File: src/rtl/uart_rx_fifo.sv
// uart_rx_fifo: oversampled UART receiver with parity, sticky errors and a FWFT FIFO.
// Optional macro UART_RX_MAJORITY_EN: 3-sample majority vote per bit.
module uart_rx_fifo #(
  parameter int DATA_W = 8,
  parameter int OSR    = 4,
  parameter int PARITY = 1,
  parameter int DEPTH  = 4
) (
  input  logic                       rxclk,
  input  logic                       reset_n,
  input  logic                       rx_in,
  input  logic                       rx_enable,
  output logic [DATA_W-1:0]          rx_data,
  output logic                       rx_valid,
  input  logic                       rx_ready,
  output logic [$clog2(DEPTH+1)-1:0] level,
  output logic                       frame_err,
  output logic                       parity_err,
  output logic                       overrun,
  input  logic                       err_clr
);

  localparam int CW = $clog2(OSR);
  localparam int BW = (DATA_W > 1) ? $clog2(DATA_W) : 1;
  localparam int PW = $clog2(DEPTH);
  localparam int LW = $clog2(DEPTH+1);
`ifdef UART_RX_MAJORITY_EN
  localparam int SAMP = OSR/2 + 1;
`else
  localparam int SAMP = OSR/2;
`endif
  localparam logic [CW-1:0] C_SAMP = CW'(SAMP);
  localparam logic [CW-1:0] C_LAST = CW'(OSR-1);
  localparam logic [BW-1:0] B_LAST = BW'(DATA_W-1);
  localparam logic          ODD    = (PARITY == 2);

  typedef enum logic [2:0] {
    IDLE, START, DATA, PAR, STOP, WAIT_HIGH
  } state_t;

  logic              r_rx_d1, r_rx_d2;
  state_t            r_state, w_state_nxt;
  logic [CW-1:0]     r_cnt, w_cnt_nxt;
  logic [BW-1:0]     r_bit, w_bit_nxt;
  logic [DATA_W-1:0] r_rx_reg, w_reg_nxt;
  logic              r_par_bad, w_par_bad_nxt;
  logic              w_sample, w_bit;
  logic              w_push_req, w_fe_set, w_pe_set;

  logic [DATA_W-1:0] r_mem [DEPTH];
  logic [PW-1:0]     r_wr, r_rd;
  logic [LW-1:0]     r_level;
  logic              w_full, w_pop, w_push, w_ov_set;
  logic              r_fe, r_pe, r_ov;

  // two-flop synchronizer for the asynchronous serial line
  always_ff @(posedge rxclk or negedge reset_n) begin
    if (!reset_n) begin
      r_rx_d1 <= 1'b1;
      r_rx_d2 <= 1'b1;
    end else begin
      r_rx_d1 <= rx_in;
      r_rx_d2 <= r_rx_d1;
    end
  end

  assign w_sample = (r_cnt == C_SAMP);

`ifdef UART_RX_MAJORITY_EN
  logic [1:0] r_maj;

  // capture the two samples preceding the decision point
  always_ff @(posedge rxclk or negedge reset_n) begin
    if (!reset_n) begin
      r_maj <= 2'b11;
    end else begin
      if (r_cnt == CW'(OSR/2 - 1)) r_maj[0] <= r_rx_d2;
      if (r_cnt == CW'(OSR/2))     r_maj[1] <= r_rx_d2;
    end
  end

  assign w_bit = (r_maj[0] & r_maj[1]) |
                 (r_maj[0] & r_rx_d2) |
                 (r_maj[1] & r_rx_d2);
`else
  assign w_bit = r_rx_d2;
`endif

  // receiver next-state, bit assembly and frame verdict
  always_comb begin
    w_state_nxt   = r_state;
    w_cnt_nxt     = (r_cnt == C_LAST) ? '0 : r_cnt + 1'b1;
    w_bit_nxt     = r_bit;
    w_reg_nxt     = r_rx_reg;
    w_par_bad_nxt = r_par_bad;
    w_push_req    = 1'b0;
    w_fe_set      = 1'b0;
    w_pe_set      = 1'b0;
    unique case (r_state)
      IDLE: begin
        w_cnt_nxt = '0;
        if (rx_enable && !r_rx_d2) begin
          w_state_nxt = START;
          w_cnt_nxt   = CW'(1);
        end
      end
      START: begin
        if (w_sample) begin
          if (!w_bit) begin
            w_state_nxt   = DATA;
            w_bit_nxt     = '0;
            w_par_bad_nxt = 1'b0;
          end else begin
            w_state_nxt = IDLE;
          end
        end
      end
      DATA: begin
        if (w_sample) begin
          w_reg_nxt[r_bit] = w_bit;
          if (r_bit == B_LAST) begin
            w_state_nxt = (PARITY != 0) ? PAR : STOP;
          end else begin
            w_bit_nxt = r_bit + 1'b1;
          end
        end
      end
      PAR: begin
        if (w_sample) begin
          w_par_bad_nxt = (w_bit != ((^r_rx_reg) ^ ODD));
          w_state_nxt   = STOP;
        end
      end
      STOP: begin
        if (w_sample) begin
          if (w_bit) begin
            w_state_nxt = IDLE;
            if (r_par_bad) w_pe_set = 1'b1;
            else           w_push_req = 1'b1;
          end else begin
            w_state_nxt = WAIT_HIGH;
            w_fe_set    = 1'b1;
          end
        end
      end
      WAIT_HIGH: begin
        if (r_rx_d2) w_state_nxt = IDLE;
      end
      default: w_state_nxt = IDLE;
    endcase
    if (!rx_enable) begin
      w_state_nxt = IDLE;
      w_push_req  = 1'b0;
      w_fe_set    = 1'b0;
      w_pe_set    = 1'b0;
    end
  end

  // receiver state registers
  always_ff @(posedge rxclk or negedge reset_n) begin
    if (!reset_n) begin
      r_state   <= IDLE;
      r_cnt     <= '0;
      r_bit     <= '0;
      r_rx_reg  <= '0;
      r_par_bad <= 1'b0;
    end else begin
      r_state   <= w_state_nxt;
      r_cnt     <= w_cnt_nxt;
      r_bit     <= w_bit_nxt;
      r_rx_reg  <= w_reg_nxt;
      r_par_bad <= w_par_bad_nxt;
    end
  end

  assign w_full   = (r_level == LW'(DEPTH));
  assign w_pop    = rx_valid & rx_ready;
  assign w_push   = w_push_req & (~w_full | w_pop);
  assign w_ov_set = w_push_req & w_full & ~w_pop;

  // FIFO storage; a pop in the same cycle frees the slot for a push
  always_ff @(posedge rxclk or negedge reset_n) begin
    if (!reset_n) begin
      for (int i = 0; i < DEPTH; i++) r_mem[i] <= '0;
    end else if (w_push) begin
      r_mem[r_wr] <= r_rx_reg;
    end
  end

  // FIFO pointers and occupancy
  always_ff @(posedge rxclk or negedge reset_n) begin
    if (!reset_n) begin
      r_wr    <= '0;
      r_rd    <= '0;
      r_level <= '0;
    end else begin
      if (w_push) r_wr <= r_wr + 1'b1;
      if (w_pop)  r_rd <= r_rd + 1'b1;
      if (w_push && !w_pop)      r_level <= r_level + 1'b1;
      else if (!w_push && w_pop) r_level <= r_level - 1'b1;
    end
  end

  // sticky error flags, a new event beats a clear
  always_ff @(posedge rxclk or negedge reset_n) begin
    if (!reset_n) begin
      r_fe <= 1'b0;
      r_pe <= 1'b0;
      r_ov <= 1'b0;
    end else begin
      r_fe <= w_fe_set | (r_fe & ~err_clr);
      r_pe <= w_pe_set | (r_pe & ~err_clr);
      r_ov <= w_ov_set | (r_ov & ~err_clr);
    end
  end

  assign rx_data    = r_mem[r_rd];
  assign rx_valid   = (r_level != '0);
  assign level      = r_level;
  assign frame_err  = r_fe;
  assign parity_err = r_pe;
  assign overrun    = r_ov;

endmodule

File: config.mk
export PLATFORM = ihp-sg13g2
export DESIGN_NAME = uart_rx_fifo
export DESIGN_NICKNAME = d
export VERILOG_FILES = /design/src/rtl/uart_rx_fifo.sv
export SDC_FILE = /design/constraint.sdc
export NUM_CORES = 1
export LEC_CHECK = 0
export ABC_AREA = 1
export BUFFER_PORTS_ARGS = -buffer_cell sg13g2_buf_2
export CAP_MARGIN = 5
export CORE_MARGIN = 18
export CORE_UTILIZATION = 30
export DETAILED_ROUTE_END_ITERATION = 8
export GPL_TIMING_DRIVEN = 0
export PLACE_DENSITY_LB_ADDON = 0.05
export REMOVE_ABC_BUFFERS = 1
export SETUP_SLACK_MARGIN = 0.4
export SYNTH_ARGS = -nofsm -noshare
export SYNTH_HDL_FRONTEND = slang
export SYNTH_SLANG_ARGS = --single-unit
File: constraint.sdc
create_clock -name rxclk -period 1.31 [get_ports rxclk]
set_clock_uncertainty 0.2 [all_clocks]
set_input_delay 0.1965 -clock rxclk [delete_from_list [all_inputs] [get_ports rxclk]]
set_output_delay 0.1965 -clock rxclk [all_outputs]
set_load 0.01 [all_outputs]
; ---- After elaboration in Yosys (flattened, before gate mapping)
; Cells that the tools add are included.
[totals]
wordCells = 132
inputBits = 6
out_inout_bits = 15
register_bits = 61
[classes]
n_reduce_logical = 18
magnitude_cmp = 5
muxes = 48
bitwise = 16
n_addsub = 6
eq_ne = 22
[op_table]
columns = operator, count
row1 = $mux W3, 15
row2 = $bwmux W32, 1
row3 = $mux W8, 3
row4 = $ne A3 B3 Y1 const B, 7
row5 = $mux W1, 19
row6 = $pmux W3 S6, 1
row7 = $bmux W8 S2, 1
row8 = $demux W8 S2, 1
row9 = $eq A3 B3 Y1 const B, 4
row10 = $ne A2 B2 Y1 const B, 5
row11 = $bwmux W8, 1
row12 = $reduce_xor A8 Y1, 1
row13 = $and A1 B1 Y1, 7
row14 = $reduce_and A7 Y1, 1
row15 = $add A2 B1 Y2 const B, 3
row16 = $add A3 B1 Y3 const B, 2
row17 = $eq A3 B2 Y1 const B, 2
row18 = $ge A3 B3 Y1 const B, 2
row19 = $mux W2, 3
row20 = $not A2 Y3, 2
row21 = $pmux W3 S2, 1
row22 = $reduce_bool A2 Y1, 3
row23 = $logic_and A1 B1 Y1, 5
row24 = $reduce_and A5 Y1, 1
row25 = other kinds (16), 24

; ---- Logic depth before layout (Yosys ltp)
; Gate-level depths: netlist of the first run.
[logic_depth]
depth_word = 10
depth_mapped = 11
mapped_depth_nobuf = 10

; ---- Worst setup path before layout of the first run
; No wires, ideal clock.
[synth_timing]
path_kind = register to register
from = reg r_state[0]
to = reg r_mem[18] (netlist name)
t_arrival_ps = 980
synth_period_minus_slack_ps = 1307
setup_ps = 127
path_stages_with_launch = 9
path_buffers = 1
path_slack_ps = 3
required_ps = 983
cell_sequence = dfrbpq_1 > nor2_2 > nand2_2 > nor3_2 > nand2_2 > nor2_2 > nand2_2 > buf_8 > o21ai_1
[synth_via]
elab_chain_cells = 4
[synth_rtl]
columns = element, line
row1 = "start, declared", 42  ; state_t r_state, w_state_nxt;
row2 = "start signal, assigned", 168  ; r_state <= w_state_nxt;
row3 = $eq A3 B3 Y1, 99  ; unique case (r_state)
row4 = $mux W1, 99
row5 = $mux W1, 151  ; if (!rx_enable) begin
row6 = $and A1 B1 Y1, 178  ; assign w_push = w_push_req & (~w_full | w_pop);
row7 = "end signal, assigned by index", 186  ; r_mem[r_wr] <= r_rx_reg;
row8 = "end, declared", 50  ; logic [DATA_W-1:0] r_mem [DEPTH];
; No other way between the ends.
; A chain may end at the register's enable or synchronous reset.

; ---- Worst setup path after layout of the first run
[layout_timing]
from = reg r_rd[0]
to = out rx_data[1]
[layout_via]
elab_chain_cells = 4
[layout_rtl]
columns = element, line
row1 = "start, declared", 51  ; logic [PW-1:0] r_wr, r_rd;
row2 = "start signal, assigned", 198  ; if (w_pop) r_rd <= r_rd + 1'b1;
row3 = $not A2 Y3 (not written as such), 217  ; assign rx_data = r_mem[r_rd];
row4 = $bmux W8 S2, 217
row5 = $mux W8 (not written as such) (2 in a row), 217
row6 = "end, declared", 13  ; output logic [DATA_W-1:0] rx_data,
; No other way between the ends. The select of a mux whose other input is x is not followed.

==> summary by stage, run 1 <==
Setup path
The worst endpoint data arrival time is 1090 ps. The count of buffering cells on the critical path with inverters included is 6. The critical path goes through buf_8, buf_16, inv_8, buf_16, buf_16, nand2_2, a22oi_1, buf_2.

The worst setup path is launched from a flop. The reg-to-reg setup timing slack is -140 ps. The largest individual stage delay along the critical path comes from the cell sg13g2_dfrbpq_2. In this run the worst path has a maximum fanout of 8. The worst endpoint required time is 910 ps. The largest incremental delay on the critical path is 190 ps.

The cell repeated most along the worst path is sg13g2_buf_16. The cell family contributing the most delay on the critical path is buffers and inverters. The worst setup path is of the reg2out kind. The type of element capturing the critical path is an output port.

STA
Once routing completed, OpenROAD measured the worst setup slack at -179 ps. The measured slew at the worst slew-check pin is 254 ps. The worst pin sits at a relative slew slack of 0.899.

Setup repair after global routing could not meet its margin everywhere. The routed design could run at a clock period as short as 1490 ps. Based on the critical path, the design can be clocked at up to 672 MHz. The worst hold-check slack is -107 ps. The final period utilization is 1.14. Setup violations remaining at the end of the flow were counted as 44.

The final number of hold-violating endpoints came to 3. The number of max-fanout violations in the final report was 1. The total negative slack for setup checks is -4400 ps.

The final max-slew violation count was 0.

Route
The final routed wirelength across all metal layers is 11400 um. After detailed routing, the number of remaining DRC violations is 0. In the routed layout, each cell is associated on average with a via count of 5.62. The first routing iteration left 111 violations.

The routed wirelength normalized by instance count is 24.1 um. The routed via count is 2658. The number of optimization iterations in the first detailed-route pass is 4. The residual antenna-violating net count after detailed routing is 0.

Logic synthesis
The part of the Yosys area used for sequential elements is 0.551. For this run, the number of Yosys warnings is 1. The cell area that synthesis handed to floorplanning was 5430 um2. The count of distinct cell types in the synthesized netlist is 24. Dividing the synthesized area by the synthesized cell count gives 16.0 um2. The synthesized instance count is 340. In this run, synthesis produced a sequential element count of 61.

Die
The die is 170 um tall. The number of tap cells added at floorplan is 0. Pin placement for this block handled 21 I/O pins. The number of rows in the core area is 35. The total die area is 29100 um2. After floorplanning, the core was sized to cover 17700 um2. The width of the die is 170 um. The effective utilization at floorplan is 0.306.

Final layout
The flip-flop count of the largest register after layout is 32. Compared with the post-synthesis result, the final layout area differs by 39.6%. The proportion of layout cells with a drive suffix above 1 is 0.285.

The post-layout utilization of the core is 0.427. The net count reported at finish is 478. Fill cells in the final layout number 1091. The repair_antennas step left the layout with diodes totalling 0.

GRT
The initial antenna violation count is 0. The residual overflow from global routing is 0. The combined global-route utilization of all metal layers is 0.0562. The number of global-route vias before repair is 2744.

The largest net degree at the start of global routing is 17. The global-route wire length before repair is 17800 um.

CTS
In this run, CTS created clock tree buffers numbering 17. For this design, the CTS-stage hold fixing added 5 buffers. The clock reaches the later pin of the worst-skew pair after 330 ps. Clock-pin slew was measured on the worst setup and hold paths at 30 ps. The deepest level of the CTS H-tree is 4. No sink is reached through more buffers than the 2 on the longest clock path.

The total number of clock tree sinks is 61. The TritonCTS clock tree is built. The root buffer selected by CTS is sg13g2_buf_4.

Power and ir drop
The power after layout is 6.19 mW. The cell area power density is 817 nW/um2. VDD sags by at most 6660 uV. Summed over all cells, the static leakage comes to 686 nW.

Worst hold path
The tightest min-delay check is of the in2reg type.

Outcome
The flow ran to the end, but the final reports show violations. The checks that failed: negative hold slack, max-fanout violations, negative setup slack.

Place
The routability-driven placement congestion ratio is 0.451. The count of buffers added on input and output ports is 20. Detailed placement ended at an HPWL of 7540 um.

Run
Across the run, the number of max-cap violations was 0.
-- layout make-up --
type / count / area [um2] / share of cell area
Sequential cell: 61 / 3010 / 0.397
Multi-Input combinational cell: 237 / 2230 / 0.295
Timing Repair Buffer: 124 / 1720 / 0.227
Clock buffer: 17 / 392 / 0.0517
Inverter: 31 / 207 / 0.0273
Clock inverter: 3 / 16.3 / 0.00216
-- path summary, 6_finish.rpt --
kind                            startpoint         end  depth (start not counted)
worst min register to register    r_cnt[0]    r_cnt[0]                          1
min in group asynchronous          reset_n   r_mem[31]                          3
worst min-delay path              rx_ready     r_rd[0]                          3
max in group asynchronous          reset_n   r_mem[22]                          4
worst max-delay path               r_rd[0]  rx_data[1]                          8
worst max register to register  r_state[1]   r_mem[23]                         10
-- per-layer routing --
layer   vias to the layer above  wire length [um]  share of wire  GRT usage
Metal1                     1454                 -              -          -
Metal2                     1192              6580           0.58      0.144
Metal3                       12              4740           0.42     0.0871
Metal4                        0                54         0.0047          0
Metal5                        -                 0              0          0
-- what timing repair did --
action / CTS / global route
gates resized for setup: 98 / 38
pin swaps: 24 / 26
setup endpoints to repair: 73 / 81
endpoints found under the hold margin: 11 / 3
setup buffers: 51 / 21
-- synth_stat cells, drive strengths merged --
| library cell | count | area (um2) |
|---|---|---|
| nand2 | 94 | 700 |
| dfrbpq | 61 | 2990 |
| o21ai | 54 | 490 |
| inv | 31 | 176 |
| nand3 | 20 | 181 |
| a21oi | 19 | 172 |
| buf | 11 | 142 |
| nor2 | 10 | 87.1 |
| xnor2 | 10 | 145 |
| a22oi | 9 | 97.6 |
| nand2b | 6 | 54.4 |
| xor2 | 5 | 72.6 |
| nand4 | 3 | 32.7 |
| nand3b | 2 | 25.4 |
| nor4 | 2 | 21.8 |
| a21o | 1 | 12.7 |
| nor2b | 1 | 9.07 |
| nor3 | 1 | 16.3 |
-- worst reg2reg max path: cells and delay by family (launching register included) --
kind | cells | stage delay [ps]
simple gates | 6 | 620
flops | 1 | 210
compound gates | 1 | 70
buf+inv | 3 | 220
-- logic make-up (layout without fill, tap and decap cells) --
kind of cell           Yosys count  in the layout  share of synthesized area
flip-flops                      61             61                      0.551
XOR/XNOR                        15             15                     0.0401
buffers and inverters           42            175                     0.0585
AO/OA/AOI/OAI                   83             83                      0.142
AND/OR/NAND/NOR                139            139                      0.208
-- stage by stage --
stage	hold slack (ps)	worst slack, ps	cell area [um2]	instances
6_report	-107	-179	7570	473
5_1_grt	-103	-269	7570	473
3_3_place_gp	-14.2	-780	5460	349
3_5_place_dp	-15.0	-589	5660	376
2_1_floorplan	-16.4	-202	5280	329
4_1_cts	-134	-201	7170	452
-- report_power, final --
part | switching, mW | internal [mW] | total (mW)
registers | 0.115 | 2.79 | 2.90
clock network | 0.563 | 0.926 | 1.49
logic | 0.846 | 0.949 | 1.79
total | 1.52 | 4.66 | 6.19
-- cell usage in the layout (no fill, tap or decap), types with 2 or more instances in the layout --
cell type	n
sg13g2_nor2_2	8
sg13g2_buf_16	10
sg13g2_nand3b_1	2
sg13g2_a21oi_1	16
sg13g2_inv_2	5
sg13g2_buf_4	5
sg13g2_xor2_1	5
sg13g2_dfrbpq_2	10
sg13g2_xnor2_1	10
sg13g2_nor4_2	2
sg13g2_nor2_1	2
sg13g2_dlygate4sd3_1	4
sg13g2_a21oi_2	3
sg13g2_nand2_2	20
sg13g2_buf_8	35
sg13g2_a22oi_1	9
sg13g2_buf_1	55
sg13g2_nand2b_1	5
sg13g2_inv_4	3
sg13g2_nand4_1	3
sg13g2_dfrbpq_1	51
sg13g2_buf_2	31
sg13g2_nand2_1	74
sg13g2_o21ai_1	54
sg13g2_inv_1	25
sg13g2_nand3_1	20
Power figures use the tool's default switching activity.
==> inputs of run 2 (changes only) <==
- HOLD_SLACK_MARGIN: unset -> 0.08
- REMOVE_ABC_BUFFERS: 1 -> unset
==> run 2 against run 1 <==
  * Clock power increased by 9%
  * Critical endpoint unchanged
  * Highest routed layer unchanged
  * The run still ends with negative hold slack, max-fanout violations, negative setup slack unresolved
  * Critical path depth unchanged
  * Flip-flop and latch count is the same
  * Wire length grew 8.8%
  * Die area stayed put
  * Cell area rose by 3.3%
==> summary by stage, run 2 (synthesis gave the netlist of run 1 again) <==
Place
Summing all placed instances gives a cell area of 5940 um2. The count of buffers added on input and output ports is 20. The minimum setup slack after placement is -548 ps.

The routability-driven placement congestion ratio is 0.447. The placed wire-length estimate after detailed placement is 7960 um.

GRT
The combined global-route utilization of all metal layers is 0.0600. The residual overflow from global routing is 0. The initial antenna violation count came to 0. The global-route wire length before repair is 19000 um. The number of global-route vias before repair was 2818.

Entering global routing, the biggest net connects 17 pins.

Die
The number of rows in the core area is 35. The core region is 17700 um2. The number of tap cells added at floorplan is 0.

The die is 170 um tall. The die covers 29100 um2. For this design the top-level I/O count stands at 21. The width of the die is 170 um.

The initial utilization of the core area, before any placement, comes to 0.306.

Setup path
The worst setup path is captured at an output port. In this run the worst path has a maximum fanout of 8. The worst setup path is launched from a flop. The destination of the worst register-to-register timing path is r_rx_reg[6]. The launch point of the worst reg-to-reg path is r_cnt[0]. The worst endpoint data arrival time is 1090 ps. Following the worst setup path forward leads to its endpoint at rx_data[1]. The critical path starts at r_rd[0]. The worst-case reg-to-reg path depth is 8. The category of the most critical setup path is reg2out. The setup check on the worst reg-to-reg path leaves a slack of -80 ps. Data on the critical path is required at its endpoint by 910 ps.

Run
The tool flagged a number of max-cap violations equal to 0.

CTS
CTS saw 61 sinks. The root buffer selected by CTS is sg13g2_buf_4. The maximum clock path buffer count is 2. The TritonCTS clock tree is built. The number of CTS-inserted buffers is 17.

The source-to-sink clock delay at the later pin of the worst-skew pair is 330 ps. In this run, post-CTS hold repair placed 4 buffers. After clock tree synthesis, the clock-pin slew on the worst setup and hold paths is 30 ps.

The deepest level of the CTS H-tree is 4.

Route
The number of DRC violations after detailed-routing iteration 0 is 102. The detailed router placed 2742 vias in this run. The number of optimization iterations in the first detailed-route pass is 4. The detail route stage leaves a number of antenna-violating nets equal to 0.

The average via count per standard cell is 5.70. For this run, design rule violations remaining after detail routing come to 0. The final routed wirelength across all metal layers is 12400 um. The routed wirelength normalized by instance count is 25.7 um.

Final layout
The area added between synthesis and finish is 44.2%. The number of antenna repair diodes is 0. In the layout the commonest cells are sg13g2_nand2_1, sg13g2_buf_1, sg13g2_o21ai_1. At the end of the flow, the number of nets in the layout was 474. The filler cells instantiated in the layout total 1083. The most common cell after layout, fill and taps aside is sg13g2_nand2_1. The register with the most flip-flops in the layout has 32 of them.

In the final layout, the share of cells above drive strength 1 is 0.322. The post-route cell area is 7830 um2.

STA
The final max-slew violation count is 0. In this run the tightest slew margin relative to its limit is 0.902. The highest clock rate is 674 MHz. Of the available clock period, the critical path in the final layout requires 1.13. On the final layout, the worst hold slack is -112 ps. The final number of hold-violating endpoints is 6. The worst setup margin is -173 ps. For the pin with the worst max-slew slack, the measured transition is 245 ps. The routed design could run at a clock period as short as 1480 ps. The number of max-fanout violations in the final report was 1.

Setup repair after global routing could not meet its margin everywhere. The total setup violations reported at the end of the flow is 44.

Power and ir drop
The highest ir drop seen on vdd is 9520 uV. Summing internal, switching and leakage power gives 6.50 mW. The reported leakage power is 675 nW. Power spread over the standard cell area amounts to 830 nW/um2.

Worst hold path
The worst hold path belongs to the class in2reg.

Outcome
The flow ran to the end, but the final reports show violations. The checks that failed: negative hold slack, max-fanout violations, negative setup slack.

Logic synthesis
The net count after synthesis is 346.
run 2: worst min path at each step:
stage	startpoint	endpoint	slack, ps	cells past startpoint
detailed placement	r_rx_d1	r_rx_d2	-10	0
CTS	rx_ready	r_rd[0]	-120	3
finish	rx_ready	r_rd[0]	-110	3
global route	rx_ready	r_rd[0]	-130	3
global placement	r_rx_d1	r_rx_d2	-10	0
floorplan	r_rx_d1	r_rx_d2	-20	0
run 2: power breakdown:
| part | switching (mW) | internal (mW) |
|---|---|---|
| Combinational | 0.921 | 1.04 |
| Sequential | 0.113 | 2.79 |
| Clock | 0.600 | 1.03 |
run 2: cell type report:
class,instances,area (um2),share of cell area
plain buffers,11,292,0.0373
clock buffers,29,479,0.0612
clock inverters,3,16.3,0.00209
inverters,31,247,0.0315
multi-input cells,237,2260,0.289
flip-flops and latches,61,3020,0.386
repair buffers,109,1510,0.193
run 2: worst max-delay path, cell delays in order, from the launching register on:
cell,delay (ps)
sg13g2_dfrbpq_2,190
sg13g2_buf_8,70
sg13g2_buf_16,80
sg13g2_inv_16,30
sg13g2_buf_16,60
sg13g2_buf_16,70
sg13g2_nand2_2,40
sg13g2_a22oi_1,110
sg13g2_buf_2,120
run 2: through the flow:
stage               hold slack, ps   util  instances  TNS, ps
floorplan                    -16.4      -        340        0
global placement             -13.8  0.327        360   -20010
detailed placement           -14.2  0.335        380   -16940
CTS                           -119  0.425        464    -2900
global route                  -132  0.442        481    -7990
finish                        -112  0.442        481    -3460
run 2: repair_timing:
item,CTS,global route
setup buffers,48,17
pin swaps,31,22
gates cloned,0,0
gates resized for setup,91,30
endpoints found under the setup margin,72,74
hold endpoints to repair,13,8
run 2: layer usage:
layer | vias to the layer above | GRT usage | routed length [um]
Metal1 | 1450 | - | -
Metal2 | 1245 | 0.160 | 7230
Metal3 | 47 | 0.0885 | 4940
Metal4 | 0 | 0.000315 | 204
Metal5 | - | 0 | 0
==> inputs of run 3 (changes only) <==
- CORE_ASPECT_RATIO: unset -> 1.2
==> run 3 against run 2 <==
  * The run still ends with negative hold slack, max-fanout violations, negative setup slack unresolved
  * Sequential power about the same
  * Wire length up 5.0%
  * Final cell count up 2.3%
  * Critical endpoint is now r_mem[10]
  * Utilization is 3.9 points higher
  * Combinational power is 17% higher
  * Hold slack improved by 33 ps
  * First-iteration DRC count up 35%
  * Register-to-register slack worse by 90 ps
  * Largest power group unchanged
  * Sequential share of layout area shrank 2.9 points
  * Highest routed layer unchanged
  * Global-route usage rose by 0.36 points
==> summary by stage, run 3 (synthesis gave the netlist of run 1 again) <==
Outcome
The run finished, with violations left. The final reports fail on negative hold slack, max-fanout violations, negative setup slack.

Route
After the first detailed-routing iteration, the DRC count stood at 138. After detailed routing, the average wire length per cell comes to 26.4 um. Dividing the detail-routed via count by the number of cells gives 5.76. The residual antenna-violating net count after detailed routing is 0.

For this run, design rule violations remaining after detail routing come to 0. The number of optimization iterations in the first detailed-route pass is 4. The routed design has 13000 um of wire. The routed via count is 2835.

Final layout
At the end of the flow, the number of nets in the layout was 485. The post-route cell area is 8460 um2. In the final layout, the share of cells above drive strength 1 is 0.335. Compared with the post-synthesis result, the final layout area differs by 55.9%.

The flip-flop count of the largest register after layout is 32. The number of non-filler instances in the completed layout is 492. The number of antenna repair diodes is 0. Leaving out fill and tap cells, the most frequent cell in the layout is sg13g2_nand2_1. In the layout the commonest cells are sg13g2_nand2_1, sg13g2_buf_1, sg13g2_o21ai_1.

Die
The width of the die is 159 um. During I/O placement, the number of pins put on the boundary was 21. The height of the die is 183 um.

The total die area is 29100 um2. The number of rows in the core area is 38. The effective utilization at floorplan is 0.309. The number of tap cells added at floorplan is 0. The area of the core is 17600 um2.

STA
The worst setup margin is -167 ps. The shortest clock period the worst path allows after layout is 1480 ps. The final max-slew violation count is 0. Setup repair after global routing could not meet its margin everywhere. The measured slew at the worst slew-check pin is 259 ps.

The number of max-fanout violations in the final report came to 1. Hold timing on the final database bottoms out at a slack of -79.2 ps. The final number of hold-violating endpoints was 5. The headroom to the max-slew limit is 0.897. Setup violations remaining at the end of the flow were counted as 54. In the finished design, the share of the clock period the worst path needs comes to 1.13. The highest clock rate is 677 MHz.

CTS
The number of hold buffers added after CTS was 4. TritonCTS built the clock tree. The source-to-sink clock delay at the later pin of the worst-skew pair is 290 ps. The root buffer selected by CTS is sg13g2_buf_8. The clock net in this run drives a total of 61 sinks. CTS built an H-tree with a depth of 4. In this run, CTS created clock tree buffers numbering 17. The maximum clock path buffer count is 2. The clock slew at the register clock pins of the worst setup and hold paths is 30 ps.

Power and ir drop
In this run the power density over the cells is 932 nW/um2. Across the VDD grid, the largest voltage drop is 12700 uV. The analysis attributes to cell leakage a power of 641 nW.

GRT
The first global-routing pass estimated 20300 um of wire. The combined global-route utilization of all metal layers is 0.0636. Entering global routing, the biggest net connects 17 pins. The number of global-route vias before repair is 2928. For this run the aggregate overflow at the end of global routing stands at 0. The initial antenna violation count came to 0.

Worst hold path
The critical hold path startpoint is rx_ready. The tightest min-delay check is of the in2reg type. The worst hold path passes through 3 cells. The capture endpoint of the worst hold path is r_rd[0].

Setup path
The element type at the critical path start is a flop. For the worst flop-to-flop path, the logic depth is 10. The type of element capturing the critical path is a flop.

In this run the critical register-to-register path is launched from r_rx_d2. Setup slack on the worst reg-to-reg path comes out at -170 ps. The destination of the worst register-to-register timing path is r_mem[10]. Data on the critical path is required at its endpoint by 1270 ps.

The most critical setup path has its startpoint at r_rx_d2. In this run the worst path has a maximum fanout of 8. By startpoint and endpoint, the worst setup path is classified as reg2reg.

The worst endpoint data arrival time is 1440 ps.

Place
Routability-driven placement finished with a final weighted congestion of 0.450. Once detailed placement completed, the half-perimeter wirelength came to 8240 um. Counting tap cells, the placed design contains a total of 380 instances. During placement, the flow inserted port buffers numbering 20. The cell area after placement is 5940 um2.

Logic synthesis
The net count after synthesis is 346.

Run
The number of max-cap violations is 0.
==> run 3: changes by cell type in the layout (fill, tap and decap cells not counted), sizes merged <==
cell  previous run  this run
buf            145       156
==> run 3: per-stage QoR <==
step	hold WS (ps)	setup slack [ps]	util	total power, mW	setup TNS, ps
finish	-79.2	-167	0.481	7.88	-4600
global route	-93.0	-257	0.481	8.20	-9610
CTS	-53.9	-179	0.457	7.53	-4130
detailed placement	-14.0	-605	0.338	4.17	-19570
global placement	-14.0	-361	0.330	4.11	-20360
floorplan	-16.4	32.7	-	3.69	0
==> run 3: how the worst max path moves through the flow <==
stage,endpoint
after global routing,r_mem[10]
after floorplan,r_mem[16]
after detailed placement,r_mem[17]
final,r_mem[10]
after global placement,r_mem[16]
after CTS,rx_data[0]
==> run 3: layout make-up <==
class                           count  area [um2]
Inverter                           31         249
Fill cell                        1042        9120
Multi-Input combinational cell    237        2290
Sequential cell                    61        3020
Clock buffer                       29         836
Buffer                             11         307
Timing Repair Buffer              120        1750
Clock inverter                      3        16.3
==> run 3: layer usage <==
layer / wire length, um / global-route usage / vias up
Metal1: - / - / 1480
Metal4: 282 / 0.00236 / 0
Metal5: 0 / 0 / -
Metal3: 5030 / 0.0878 / 57
Metal2: 7680 / 0.176 / 1298
==> run 3: timing repair <==
action | 4_1_cts | 5_1_grt
setup buffers | 56 | 20
endpoints found under the setup margin | 80 | 74
endpoints found under the hold margin | 14 | 7
gates resized for setup | 95 | 40
pin swaps | 35 | 23
==> run 3: worst max-delay path, stage by stage, from the launching register on <==
cell	delay (ps)
sg13g2_dfrbpq_2	210
sg13g2_nor2_2	70
sg13g2_nand2_2	60
sg13g2_nor3_2	130
sg13g2_nand2_2	130
sg13g2_inv_2	50
sg13g2_nand3_1	120
sg13g2_buf_4	120
sg13g2_buf_8	80
sg13g2_buf_16	80
sg13g2_o21ai_1	90
==> run 3: power by group <==
| part | switching [mW] | internal (mW) | total [mW] |
|---|---|---|---|
| combinational | 1.02 | 1.29 | 2.31 |
| clock | 0.744 | 1.93 | 2.68 |
| sequential | 0.103 | 2.79 | 2.90 |
| total | 1.87 | 6.01 | 7.88 |
